==> src/rtl/fitness_scorer.sv <==
// Bit-error fitness scorer: compares a candidate's four 16-bit outputs against
// targets, one sample per handshake, and accumulates the total bit-error count.
module fitness_scorer (
  input  logic        clk,
  input  logic        rst,
  input  logic        start,
  input  logic [15:0] num_samples,
  input  logic        in_valid,
  output logic        in_ready,
  input  logic [15:0] y3,
  input  logic [15:0] y2,
  input  logic [15:0] y1,
  input  logic [15:0] y0,
  input  logic [15:0] e3,
  input  logic [15:0] e2,
  input  logic [15:0] e1,
  input  logic [15:0] e0,
  output logic        busy,
  output logic        done,
  output logic [21:0] score,
  output logic [15:0] samples_seen,
  output logic        perfect
);

  typedef enum logic [1:0] {
    S_IDLE  = 2'd0,
    S_RUN   = 2'd1,
    S_DRAIN = 2'd2,
    S_DONE  = 2'd3
  } state_t;

  state_t      state_q;
  logic [15:0] num_q;
  logic [15:0] seen_q;
  logic [21:0] score_q;
  logic [6:0]  err_q;
  logic        s1_valid_q;
  logic [6:0]  err_d;
  logic        accept_d;

  function automatic logic [4:0] popcnt16(input logic [15:0] v);
    logic [4:0] cnt;
    cnt = 5'd0;
    for (int i = 0; i < 16; i++) begin
      cnt = cnt + {4'd0, v[i]};
    end
    return cnt;
  endfunction

  // Per-sample error count and handshake decode
  always_comb begin
    accept_d = in_valid && (state_q == S_RUN);
    err_d    = {2'b00, popcnt16(y3 ^ e3)} + {2'b00, popcnt16(y2 ^ e2)}
             + {2'b00, popcnt16(y1 ^ e1)} + {2'b00, popcnt16(y0 ^ e0)};
  end

  // Control FSM, stage-1 error register and stage-2 accumulator
  always_ff @(posedge clk) begin
    if (rst) begin
      state_q    <= S_IDLE;
      num_q      <= 16'd0;
      seen_q     <= 16'd0;
      score_q    <= 22'd0;
      err_q      <= 7'd0;
      s1_valid_q <= 1'b0;
    end else begin
      s1_valid_q <= accept_d;
      if (accept_d) begin
        err_q <= err_d;
      end else begin
        err_q <= err_q;
      end
      // Worst-case total fits in 22 bits, so the add never wraps.
      if (s1_valid_q) begin
        score_q <= score_q + {15'd0, err_q};
      end else begin
        score_q <= score_q;
      end
      case (state_q)
        S_IDLE: begin
          if (start) begin
            num_q   <= num_samples;
            seen_q  <= 16'd0;
            score_q <= 22'd0;
            state_q <= (num_samples == 16'd0) ? S_DONE : S_RUN;
          end else begin
            state_q <= S_IDLE;
          end
        end
        S_RUN: begin
          if (accept_d) begin
            seen_q <= seen_q + 16'd1;
            if ((seen_q + 16'd1) == num_q) begin
              state_q <= S_DRAIN;
            end else begin
              state_q <= S_RUN;
            end
          end else begin
            state_q <= S_RUN;
          end
        end
        S_DRAIN: state_q <= S_DONE;
        S_DONE:  state_q <= S_IDLE;
        default: state_q <= S_IDLE;
      endcase
    end
  end

  assign in_ready     = (state_q == S_RUN);
  assign busy         = (state_q == S_RUN) || (state_q == S_DRAIN);
  assign done         = (state_q == S_DONE);
  assign score        = score_q;
  assign samples_seen = seen_q;
  assign perfect      = done && (score_q == 22'd0);

endmodule

==> config.mk <==
export PLATFORM = asap7
export DESIGN_NAME = fitness_scorer
export DESIGN_NICKNAME = d
export VERILOG_FILES = /design/src/rtl/fitness_scorer.sv
export SDC_FILE = /design/constraint.sdc
export NUM_CORES = 1
export LEC_CHECK = 0
export ABC_AREA = 1
export BUFFER_PORTS_ARGS = -buffer_cell BUFx4_ASAP7_75t_R
export CAP_MARGIN = 20
export CORE_AREA = 2 2 15.3 15.5
export CORNER = BC
export CTS_CLUSTER_DIAMETER = 10
export DETAILED_ROUTE_END_ITERATION = 8
export DIE_AREA = 0 0 17.3 17.5
export HOLD_SLACK_MARGIN = 12.0
export PLACE_DENSITY_LB_ADDON = 0.3
export RECOVER_POWER = 25
export SETUP_SLACK_MARGIN = 40.0
export SYNTH_ARGS = -nofsm -noshare
export SYNTH_HDL_FRONTEND = slang
export SYNTH_SLANG_ARGS = --single-unit
==> constraint.sdc <==
# times in ps, capacitances in fF
create_clock -name clk -period 670 [get_ports clk]
set_clock_uncertainty 5 [all_clocks]
set_input_delay 134 -clock clk [delete_from_list [all_inputs] [get_ports clk]]
set_output_delay 134 -clock clk [all_outputs]
set_load 2 [all_outputs]
==> metrics.cfg, run 1 <==
[run_status]
status = completed

[synth]
synth_fp_nets = 872
synthTopCellsByArea = DFFHQNx1, XOR2x2, FAx1, INVx1, NOR2x1
yosysUniqueCellTypes = 34
synth.avg_cell_area_um2 = 0.126
synth_cells = 669
yosysTopAreaCellShare = 0.221
yosysMostFrequentCell = INVx1
async_flop_share = 0
ys.warnings.count = 1
ys_seq_area_frac = 0.221
synth-seq-cells = 64
synth-main-ff-cell = DFFHQNx1
syn-cell-area_um2 = 84.3
yosysTopAreaCell = DFFHQNx1
synth_common_cells = INVx1, XOR2x2, DFFHQNx1

[worst_setup_path]
start_kind = input pin
critical_path_class = input pin to flop
crit_fanout = 2
crit_arrival_ps = 655
critPathRequiredTime_ps = 697
critPathCaptureType = flop

[timing]
rsz0062_at_grt = true
hold_viol = 0
max-slew-margin-rel = 0.494
post-route-min-period_ps = 629
period_share = 0.939
setup_viol = 0
slew_violations = 0
tightest_slew_ps = 162
setup_ws_ps = 41.2
max_freq_ghz = 1.59

[place]
portBuffers = 189
routabilityCongestion = 0.553
place_inst = 950
hpwlAfterDp_mm = 1.65
pre_cts_ws_ps = -30.6
dpl_cell_area_um2 = 106

[finish]
fill_cells = 899
area_growth_pct = 29.5
post-route-util = 0.624
layout.cells.non_filler = 976
nNetsFinal = 1076
diodes = 0
postLayoutCellArea_um2 = 109
drive_above_1_share = 0.472

[drt]
via_count = 5873
ant_nets = 0
routedWlPerCell_um = 1.89
drc = 0
firstDrtPassIters = 6
drtIter0Drc = 89
vias_per_cell = 6.02
wirelength_mm = 1.85

[die]
die_h_um = 17.5
ios = 190
start_util = 0.482
die-area_um2 = 303
rows = 49
core_um2 = 175
die_w_um = 17.3

[grt]
grt_overflow_total = 0
m4_usage = 0.0667
grt_use_total = 0.0756
grt-busiest-layer = M3
gr-usage-m3 = 0.146
grt_max_degree = 29
grt_pass1_wl_mm = 2.98
grt_pass1_vias = 6197
grt_use_m2 = 0.134

[cts]
insertion_delay_ps = 47
hold_buffers = 0
root_buffer = BUFx4
ctsLongestPathBuffers = 2
htreeDepth = 3
clk_pin_slew_ps = 15
clkSinkCount = 64
numCtsBuffers = 9
cts_tree = done

[run]
maxCapViolCount = 0

[min_path]
worstHoldPathType = flop to flop

-- routing by layer --
metal / vias to the layer above / routed length, µm
M1: 2340 / -
M2: 3092 / 587
M3: 358 / 831
M4: 83 / 335
M5: 0 / 92
M6: 0 / 0
M7: - / 0
-- area by class of cell --
type | instances | area, µm² | area share
Inverter | 163 | 7.29 | 0.0668
Timing Repair Buffer | 207 | 21.4 | 0.196
Sequential cell | 64 | 18.7 | 0.171
Tap cell | 98 | 2.86 | 0.0262
Clock buffer | 15 | 1.84 | 0.0168
Clock inverter | 1 | 0.0729 | 0.000668
Multi-Input combinational cell | 428 | 57.1 | 0.523
-- sequential cells by signal (all words and copies together), names as in the netlist --
register and count:
s1_valid_q 1, num_q 16, state_q 2, samples_seen 16
err_q 7, score 22
-- cell usage in the layout (no fill, tap or decap), types with 8 or more instances in the layout --
cell / count
OAI21x1: 12
DFFHQNx1: 64
AND3x1: 17
FAx1: 55
OA21x2: 32
AOI21x1: 19
NAND2x1: 24
NOR2x1: 39
XOR2x2: 91
BUFx4: 172
AND2x2: 31
AO21x1: 30
NAND3x1: 8
AO22x1: 10
BUFx4f: 22
BUFx3: 18
INVx1: 156
-- kinds of logic after synthesis --
group,Yosys count,share of synthesized area
AND/OR/NAND/NOR,153,0.200
buffers and inverters,177,0.100
adder cells (fa/ha/maj),56,0.135
AO/OA/AOI/OAI,117,0.149
XOR/XNOR,102,0.195
flip-flops,64,0.221
-- final timing paths --
kind / end / slack [ps] / cells after the start / from
max: err_q[4]$_SDFFE_PP0P_ / 41 / 24 / e1[9]
min: num_q[9]$_SDFFE_PP0P_ / 34 / 1 / num_q[9]$_SDFFE_PP0P_
max reg2reg: score[16]$_SDFF_PP0_ / 338 / 14 / err_q[0]$_SDFFE_PP0P_
min reg2reg: num_q[9]$_SDFFE_PP0P_ / 34 / 1 / num_q[9]$_SDFFE_PP0P_
-- critical path, cell delays in order --
cell     delay, ps
BUFx6f           9
XOR2x2          25
FAx1            34
INVx1           14
FAx1            47
INVx1           14
FAx1            33
INVx1           14
FAx1            30
INVx1           13
FAx1            30
INVx1           12
FAx1            31
INVx1           14
FAx1            31
INVx1           14
FAx1            40
INVx1           10
AND2x2          19
FAx1            17
MAJx2           24
OA21x2          17
XOR2x2          19
AOI21x1          8
-- timing repair --
item	4_1_cts	5_1_grt
gates resized for setup	25	6
cloned	0	0
endpoints found under the setup margin	5	5
pin swaps	44	13
setup buffers	6	4
-- through the flow --
step | hold WS (ps) | TNS [ps]
after floorplan | 32.5 | 0
after CTS | 34.3 | 0
final | 34.3 | 0
after global routing | 35.1 | 0
after detailed placement | 34.1 | -81.6
after global placement | 33.5 | -17.4
Power of run 1 is not shown: default switching activity piles up to over one toggle a cycle in this logic, so the estimate is an artifact.
==> inputs of run 2 (changes only) <==
--- a/config.mk
+++ b/config.mk
@@ -8,11 +8,12 @@
 export ABC_AREA = 1
 export BUFFER_PORTS_ARGS = -buffer_cell BUFx4_ASAP7_75t_R
 export CAP_MARGIN = 20
-export CORE_AREA = 2 2 15.3 15.5
+export CORE_AREA = 2 2 15.1 15.3
 export CORNER = BC
 export CTS_CLUSTER_DIAMETER = 10
+export CTS_CLUSTER_SIZE = 16
 export DETAILED_ROUTE_END_ITERATION = 8
-export DIE_AREA = 0 0 17.3 17.5
+export DIE_AREA = 0 0 17.1 17.3
 export HOLD_SLACK_MARGIN = 12.0
 export PLACE_DENSITY_LB_ADDON = 0.3
 export RECOVER_POWER = 25
==> constraint.sdc (replaced) <==
# times in ps, capacitances in fF
create_clock -name clk -period 580 [get_ports clk]
set_clock_uncertainty 5 [all_clocks]
set_input_delay 116 -clock clk [delete_from_list [all_inputs] [get_ports clk]]
set_output_delay 116 -clock clk [all_outputs]
set_load 2 [all_outputs]
==> run 2 against run 1 <==
Compared with the run above: the run now ends with setup timing unresolved; worst hold slack worse by 0.65 ps; clock-buffer cell count down 1; first-iteration DRC count grew 22%; worst setup slack got worse by 75 ps; global-route usage up 0.18 points; cell count is 0.41% higher; via count grew 1.4%; die area fell by 2.3%; flip-flop and latch count is the same; highest routed layer unchanged.
==> metrics.cfg, run 2 (synthesis results as in run 1) <==
[finish]
most-common-layout-cells = BUFx4, INVx1, XOR2x2, DFFHQNx1, FAx1
area_growth_pct = 30.8
post-route-util = 0.654  ; +0.0297
fill_cells = 858  ; -4.6%
largest_register_ffs = 22  ; unchanged
diodes = 0  ; unchanged
final_common_cell = BUFx4
drive_above_1_share = 0.476  ; +0.00472
nNetsFinal = 1082  ; +0.56%

[worst_setup_path]
r2r_slack_ps = 246  ; -92 ps
cp_common_cell = FAx1
critPathCaptureType = flop
critPathRequiredTime_ps = 607  ; -90 ps
cp_slowest_cell = FAx1
cp.depth = 24  ; unchanged
critical_path_class = input pin to flop
crit_arrival_ps = 641  ; -15 ps
cp_cell_sequence = BUFx4f > XOR2x2 > FAx1 > INVx1 > FAx1 > INVx1 > FAx1 > INVx1 > FAx1 > INVx1 > FAx1 > INVx1 > FAx1 > INVx1 > FAx1 > INVx1 > FAx1 > INVx1 > AND2x2 > FAx1 > MAJx2 > OA21x2 > XOR2x2 > AOI21x1
cp_top_family = adder cells
crit_fanout = 2  ; unchanged
start_kind = input pin
path_buf_inv = 9  ; unchanged
reg2reg_depth = 14  ; unchanged
worst_path_largest_cell_delay_ps = 43  ; -4 ps

[cts]
insertion_delay_ps = 46  ; about the same
hold_buffers = 0  ; unchanged
cts_tree = done
clk_pin_slew_ps = 18  ; +3 ps
ctsLongestPathBuffers = 2  ; unchanged
clkSinkCount = 64  ; unchanged
htreeDepth = 3  ; unchanged
root_buffer = BUFx4
numCtsBuffers = 9  ; unchanged

[timing]
max_freq_ghz = 1.63
hold_viol = 0  ; unchanged
setup_ws_ps = -33.8  ; -75.0 ps
slew_violations = 0  ; unchanged
max-slew-margin-rel = 0.537  ; +0.0423
hold_ws_ps = 33.6  ; -0.646 ps
setup_viol = 5  ; +5
post-route-min-period_ps = 614
tightest_slew_ps = 148  ; -13.5 ps
period_share = 1.06
rsz0062_at_grt = true

[grt]
grt_pass1_wl_mm = 3.00  ; +0.84%
grt_use_total = 0.0774  ; +0.00181
grt_pass1_vias = 6264  ; +1.1%
grt_overflow_total = 0  ; unchanged
grt_max_degree = 29  ; unchanged

[drt]
via_count = 5953  ; +1.4%
vias_per_cell = 6.07  ; +0.95%
drtIter0Drc = 109  ; +22%
wirelength_mm = 1.85  ; +0.22%
firstDrtPassIters = 4  ; -2
drc = 0  ; unchanged
ant_nets = 0  ; unchanged
routedWlPerCell_um = 1.89  ; -0.19%

[die]
die_w_um = 17.1  ; -1.2%
core_um2 = 169  ; -3.6%
die_h_um = 17.3  ; -1.1%
die-area_um2 = 296  ; -2.3%
ios = 190  ; unchanged
rows = 48  ; -2.0%
start_util = 0.500  ; +0.0182

[run]
maxCapViolCount = 0  ; unchanged

[place]
hpwlAfterDp_mm = 1.67  ; +1.4%
portBuffers = 189  ; unchanged
routabilityCongestion = 0.551  ; -0.40%

[min_path]
worstHoldPathType = flop to flop
hold_depth = 1  ; unchanged

[run_status]
violations = setup timing
status = finished with violations

==> run 2: area by class of cell <==
cell class | count | area, µm² | share of cell area
Clock buffer | 14 | 2.22 | 0.0201
Clock inverter | 2 | 0.146 | 0.00132
Inverter | 163 | 7.29 | 0.0661
Multi-Input combinational cell | 428 | 57.2 | 0.519
Sequential cell | 64 | 18.7 | 0.169
Tap cell | 96 | 2.80 | 0.0254
Timing Repair Buffer | 213 | 21.9 | 0.199
==> run 2: routing by layer <==
metal,wire (µm),global-route usage,share of wire
M3,849,0.152,0.46
M2,572,0.132,0.31
M7,0,0,0
M5,96,0.0282,0.052
M4,331,0.0677,0.18
M6,0,0,0
==> run 2: worst paths after layout <==
kind / to / start
hold / removal: num_q[7]$_SDFFE_PP0P_ / num_q[7]$_SDFFE_PP0P_
hold reg to reg: num_q[7]$_SDFFE_PP0P_ / num_q[7]$_SDFFE_PP0P_
setup reg to reg: score[16]$_SDFF_PP0_ / err_q[0]$_SDFFE_PP0P_
setup / recovery: err_q[4]$_SDFFE_PP0P_ / e0[1]
==> run 2: what timing repair did <==
item	4_1_cts	5_1_grt
setup buffers	3	3
endpoints found under the hold margin	0	0
resized for setup	30	0
pin swaps	45	8
setup endpoints to repair	7	7
cloned	0	0
==> run 2: metrics by stage <==
stage | instance area, µm² | worst slack (ps) | TNS, ps | std cells
5_1_grt | 110 | -55.8 | -284 | 980
3_3_place_gp | 107 | -84.4 | -415 | 958
2_1_floorplan | 84.3 | -68.6 | -312 | 669
6_report | 110 | -33.8 | -132 | 980
4_1_cts | 110 | -31.8 | -120 | 977
3_5_place_dp | 107 | -98.6 | -503 | 958
Power of run 2 is left out for the same reason.
==> inputs of run 3 (changes only) <==
--- a/config.mk
+++ b/config.mk
@@ -8,12 +8,12 @@
 export ABC_AREA = 1
 export BUFFER_PORTS_ARGS = -buffer_cell BUFx4_ASAP7_75t_R
 export CAP_MARGIN = 20
-export CORE_AREA = 2 2 15.1 15.3
+export CORE_AREA = 2 2 15.3 15.5
 export CORNER = BC
 export CTS_CLUSTER_DIAMETER = 10
 export CTS_CLUSTER_SIZE = 16
 export DETAILED_ROUTE_END_ITERATION = 8
-export DIE_AREA = 0 0 17.1 17.3
+export DIE_AREA = 0 0 17.3 17.5
 export HOLD_SLACK_MARGIN = 12.0
 export PLACE_DENSITY_LB_ADDON = 0.3
 export RECOVER_POWER = 25
==> constraint.sdc (replaced) <==
# times in ps, capacitances in fF
create_clock -name clk -period 490 [get_ports clk]
set_clock_uncertainty 5 [all_clocks]
set_input_delay 98 -clock clk [delete_from_list [all_inputs] [get_ports clk]]
set_output_delay 98 -clock clk [all_outputs]
set_load 2 [all_outputs]
==> run 3 against run 2 <==
Compared with the run above: via count decreased by 0.10%; wire length rose by 0.38%; register-to-register slack worse by 85 ps; cell count increased by 0.41%; worst hold slack improved by 0.42 ps; non-clock buffer count up 3; die area up 2.3%; flip-flop and latch count unchanged; the run still ends with setup timing unresolved; final area fell by 0.26%.
==> metrics.cfg, run 3 (synthesis results as in run 1) <==
[drt]
via_count = 5947  ; -0.10%
vias_per_cell = 6.04  ; -0.51%
wirelength_mm = 1.86  ; +0.38%
drtIter0Drc = 96  ; -12%
routedWlPerCell_um = 1.89  ; about the same
ant_nets = 0  ; unchanged
drc = 0  ; unchanged
firstDrtPassIters = 3  ; -1

[finish]
postLayoutCellArea_um2 = 110  ; -0.26%
largest_register_ffs = 22  ; unchanged
drive_above_1_share = 0.479  ; +0.00231
fill_cells = 883  ; +2.9%
final_common_cell = BUFx4
area_growth_pct = 30.4
nNetsFinal = 1085  ; +0.28%
most-common-layout-cells = BUFx4, INVx1, XOR2x2, DFFHQNx1, FAx1
diodes = 0  ; unchanged

[worst_setup_path]
critPathCaptureType = flop
r2r_slack_ps = 160  ; -85 ps
crit_fanout = 2  ; unchanged
setup.worst_path.end = err_q[4]$_SDFFE_PP0P_
critical_path_class = input pin to flop
rr_startpoint = err_q[0]$_SDFFE_PP0P_
critPathRequiredTime_ps = 519  ; -88 ps
crit_arrival_ps = 616  ; -25 ps
reg2reg_depth = 14  ; unchanged
r2r_end = score[16]$_SDFF_PP0_
start_kind = input pin
cp-startpoint = y1[9]

[cts]
root_buffer = BUFx4
numCtsBuffers = 9  ; unchanged
insertion_delay_ps = 46  ; about the same
htreeDepth = 3  ; unchanged
cts_tree = done
clkSinkCount = 64  ; unchanged
clk_pin_slew_ps = 17  ; about the same
ctsLongestPathBuffers = 2  ; unchanged

[timing]
max_freq_ghz = 1.70
setup_viol = 7  ; +2
hold_ws_ps = 34.1  ; +0.423 ps
post-route-min-period_ps = 587
slew_violations = 0  ; unchanged
period_share = 1.20
max-slew-margin-rel = 0.532  ; -0.00491
final.setup.tns_ps = -532  ; -400 ps
tightest_slew_ps = 150  ; +1.57 ps
rsz0062_at_grt = true
hold_viol = 0  ; unchanged
setup_ws_ps = -97.2  ; -63.4 ps

[grt]
grt_overflow_total = 0  ; unchanged
grt-busiest-layer = M3
grt_pass1_vias = 6217  ; -0.75%
grt_use_total = 0.0766  ; -0.000751
grt_max_degree = 29  ; unchanged
grt_pass1_wl_mm = 3.01  ; +0.33%
gr-usage-m3 = 0.150  ; -0.00265
m4_usage = 0.0625  ; -0.00519
grt_use_m2 = 0.139  ; +0.00690

[run]
maxCapViolCount = 0  ; unchanged

[die]
rows = 49  ; +2.1%
die_h_um = 17.5  ; +1.2%
start_util = 0.482  ; -0.0182
die-area_um2 = 303  ; +2.3%
core_um2 = 175  ; +3.8%
die_w_um = 17.3  ; +1.2%
ios = 190  ; unchanged

[min_path]
worstHoldPathType = flop to flop

[place]
hpwlAfterDp_mm = 1.68  ; +0.47%
dpl_cell_area_um2 = 107  ; +0.41%
portBuffers = 189  ; unchanged
pre_cts_ws_ps = -162  ; -63.7 ps
routabilityCongestion = 0.546  ; -0.82%

[run_status]
status = finished with violations
violations = setup timing

run 3: changes by cell type in the layout (fill, tap and decap cells not counted):
cell and delta:
INVx2 +1, BUFx3 +3, BUFx12 +1, INVx3 -1
INVx1 -1, BUFx4 -5, BUFx2 +1, BUFx4f +7
BUFx6f -2, BUFx24 -2
run 3: worst min-delay path by stage:
stage	startpoint	end	slack [ps]	cells after the start
6_report	num_q[4]$_SDFFE_PP0P_	num_q[4]$_SDFFE_PP0P_	34	1
4_1_cts	num_q[4]$_SDFFE_PP0P_	num_q[4]$_SDFFE_PP0P_	34	1
3_3_place_gp	num_q[7]$_SDFFE_PP0P_	num_q[7]$_SDFFE_PP0P_	33	1
2_1_floorplan	num_q[4]$_SDFFE_PP0P_	num_q[4]$_SDFFE_PP0P_	32	1
5_1_grt	num_q[4]$_SDFFE_PP0P_	num_q[4]$_SDFFE_PP0P_	36	1
3_5_place_dp	num_q[4]$_SDFFE_PP0P_	num_q[4]$_SDFFE_PP0P_	34	1
run 3: cell type report:
class | count | area [µm²] | area share
clock inverters | 1 | 0.0729 | 0.000663
clock buffers | 14 | 1.74 | 0.0158
multi-input cells | 428 | 57.2 | 0.520
well taps | 98 | 2.86 | 0.0260
inverters | 163 | 7.30 | 0.0664
repair buffers | 216 | 22.1 | 0.201
flip-flops and latches | 64 | 18.7 | 0.170
run 3: stage by stage:
step	util	cells
2_1_floorplan	-	669
3_3_place_gp	0.613	965
3_5_place_dp	0.613	965
4_1_cts	0.626	982
5_1_grt	0.628	984
6_report	0.628	984
run 3: per-layer routing:
| metal | wire (µm) | vias to the layer above |
|---|---|---|
| M5 | 91 | 0 |
| M7 | 0 | - |
| M4 | 315 | 89 |
| M6 | 0 | 0 |
| M2 | 585 | 3159 |
| M1 | - | 2355 |
| M3 | 865 | 344 |
run 3: what timing repair did:
| action | 4_1_cts | 5_1_grt |
|---|---|---|
| setup buffers | 2 | 2 |
| gates cloned | 0 | 0 |
| endpoints found under the setup margin | 7 | 7 |
| resized for setup | 23 | 10 |
| hold buffers | 0 | 0 |
| pin swaps | 42 | 14 |
run 3: worst max-delay path, stage by stage:
cell	delay [ps]
BUFx6f	9
XOR2x2	25
FAx1	35
INVx1	14
FAx1	46
INVx1	14
FAx1	31
INVx1	14
FAx1	30
INVx1	14
FAx1	31
INVx1	13
FAx1	30
INVx1	14
FAx1	30
INVx1	12
FAx1	39
INVx1	10
AND2x2	19
FAx1	17
MAJx2	24
OA21x2	17
XOR2x2	19
AOI21x1	8
Power of run 3 is left out for the same reason.
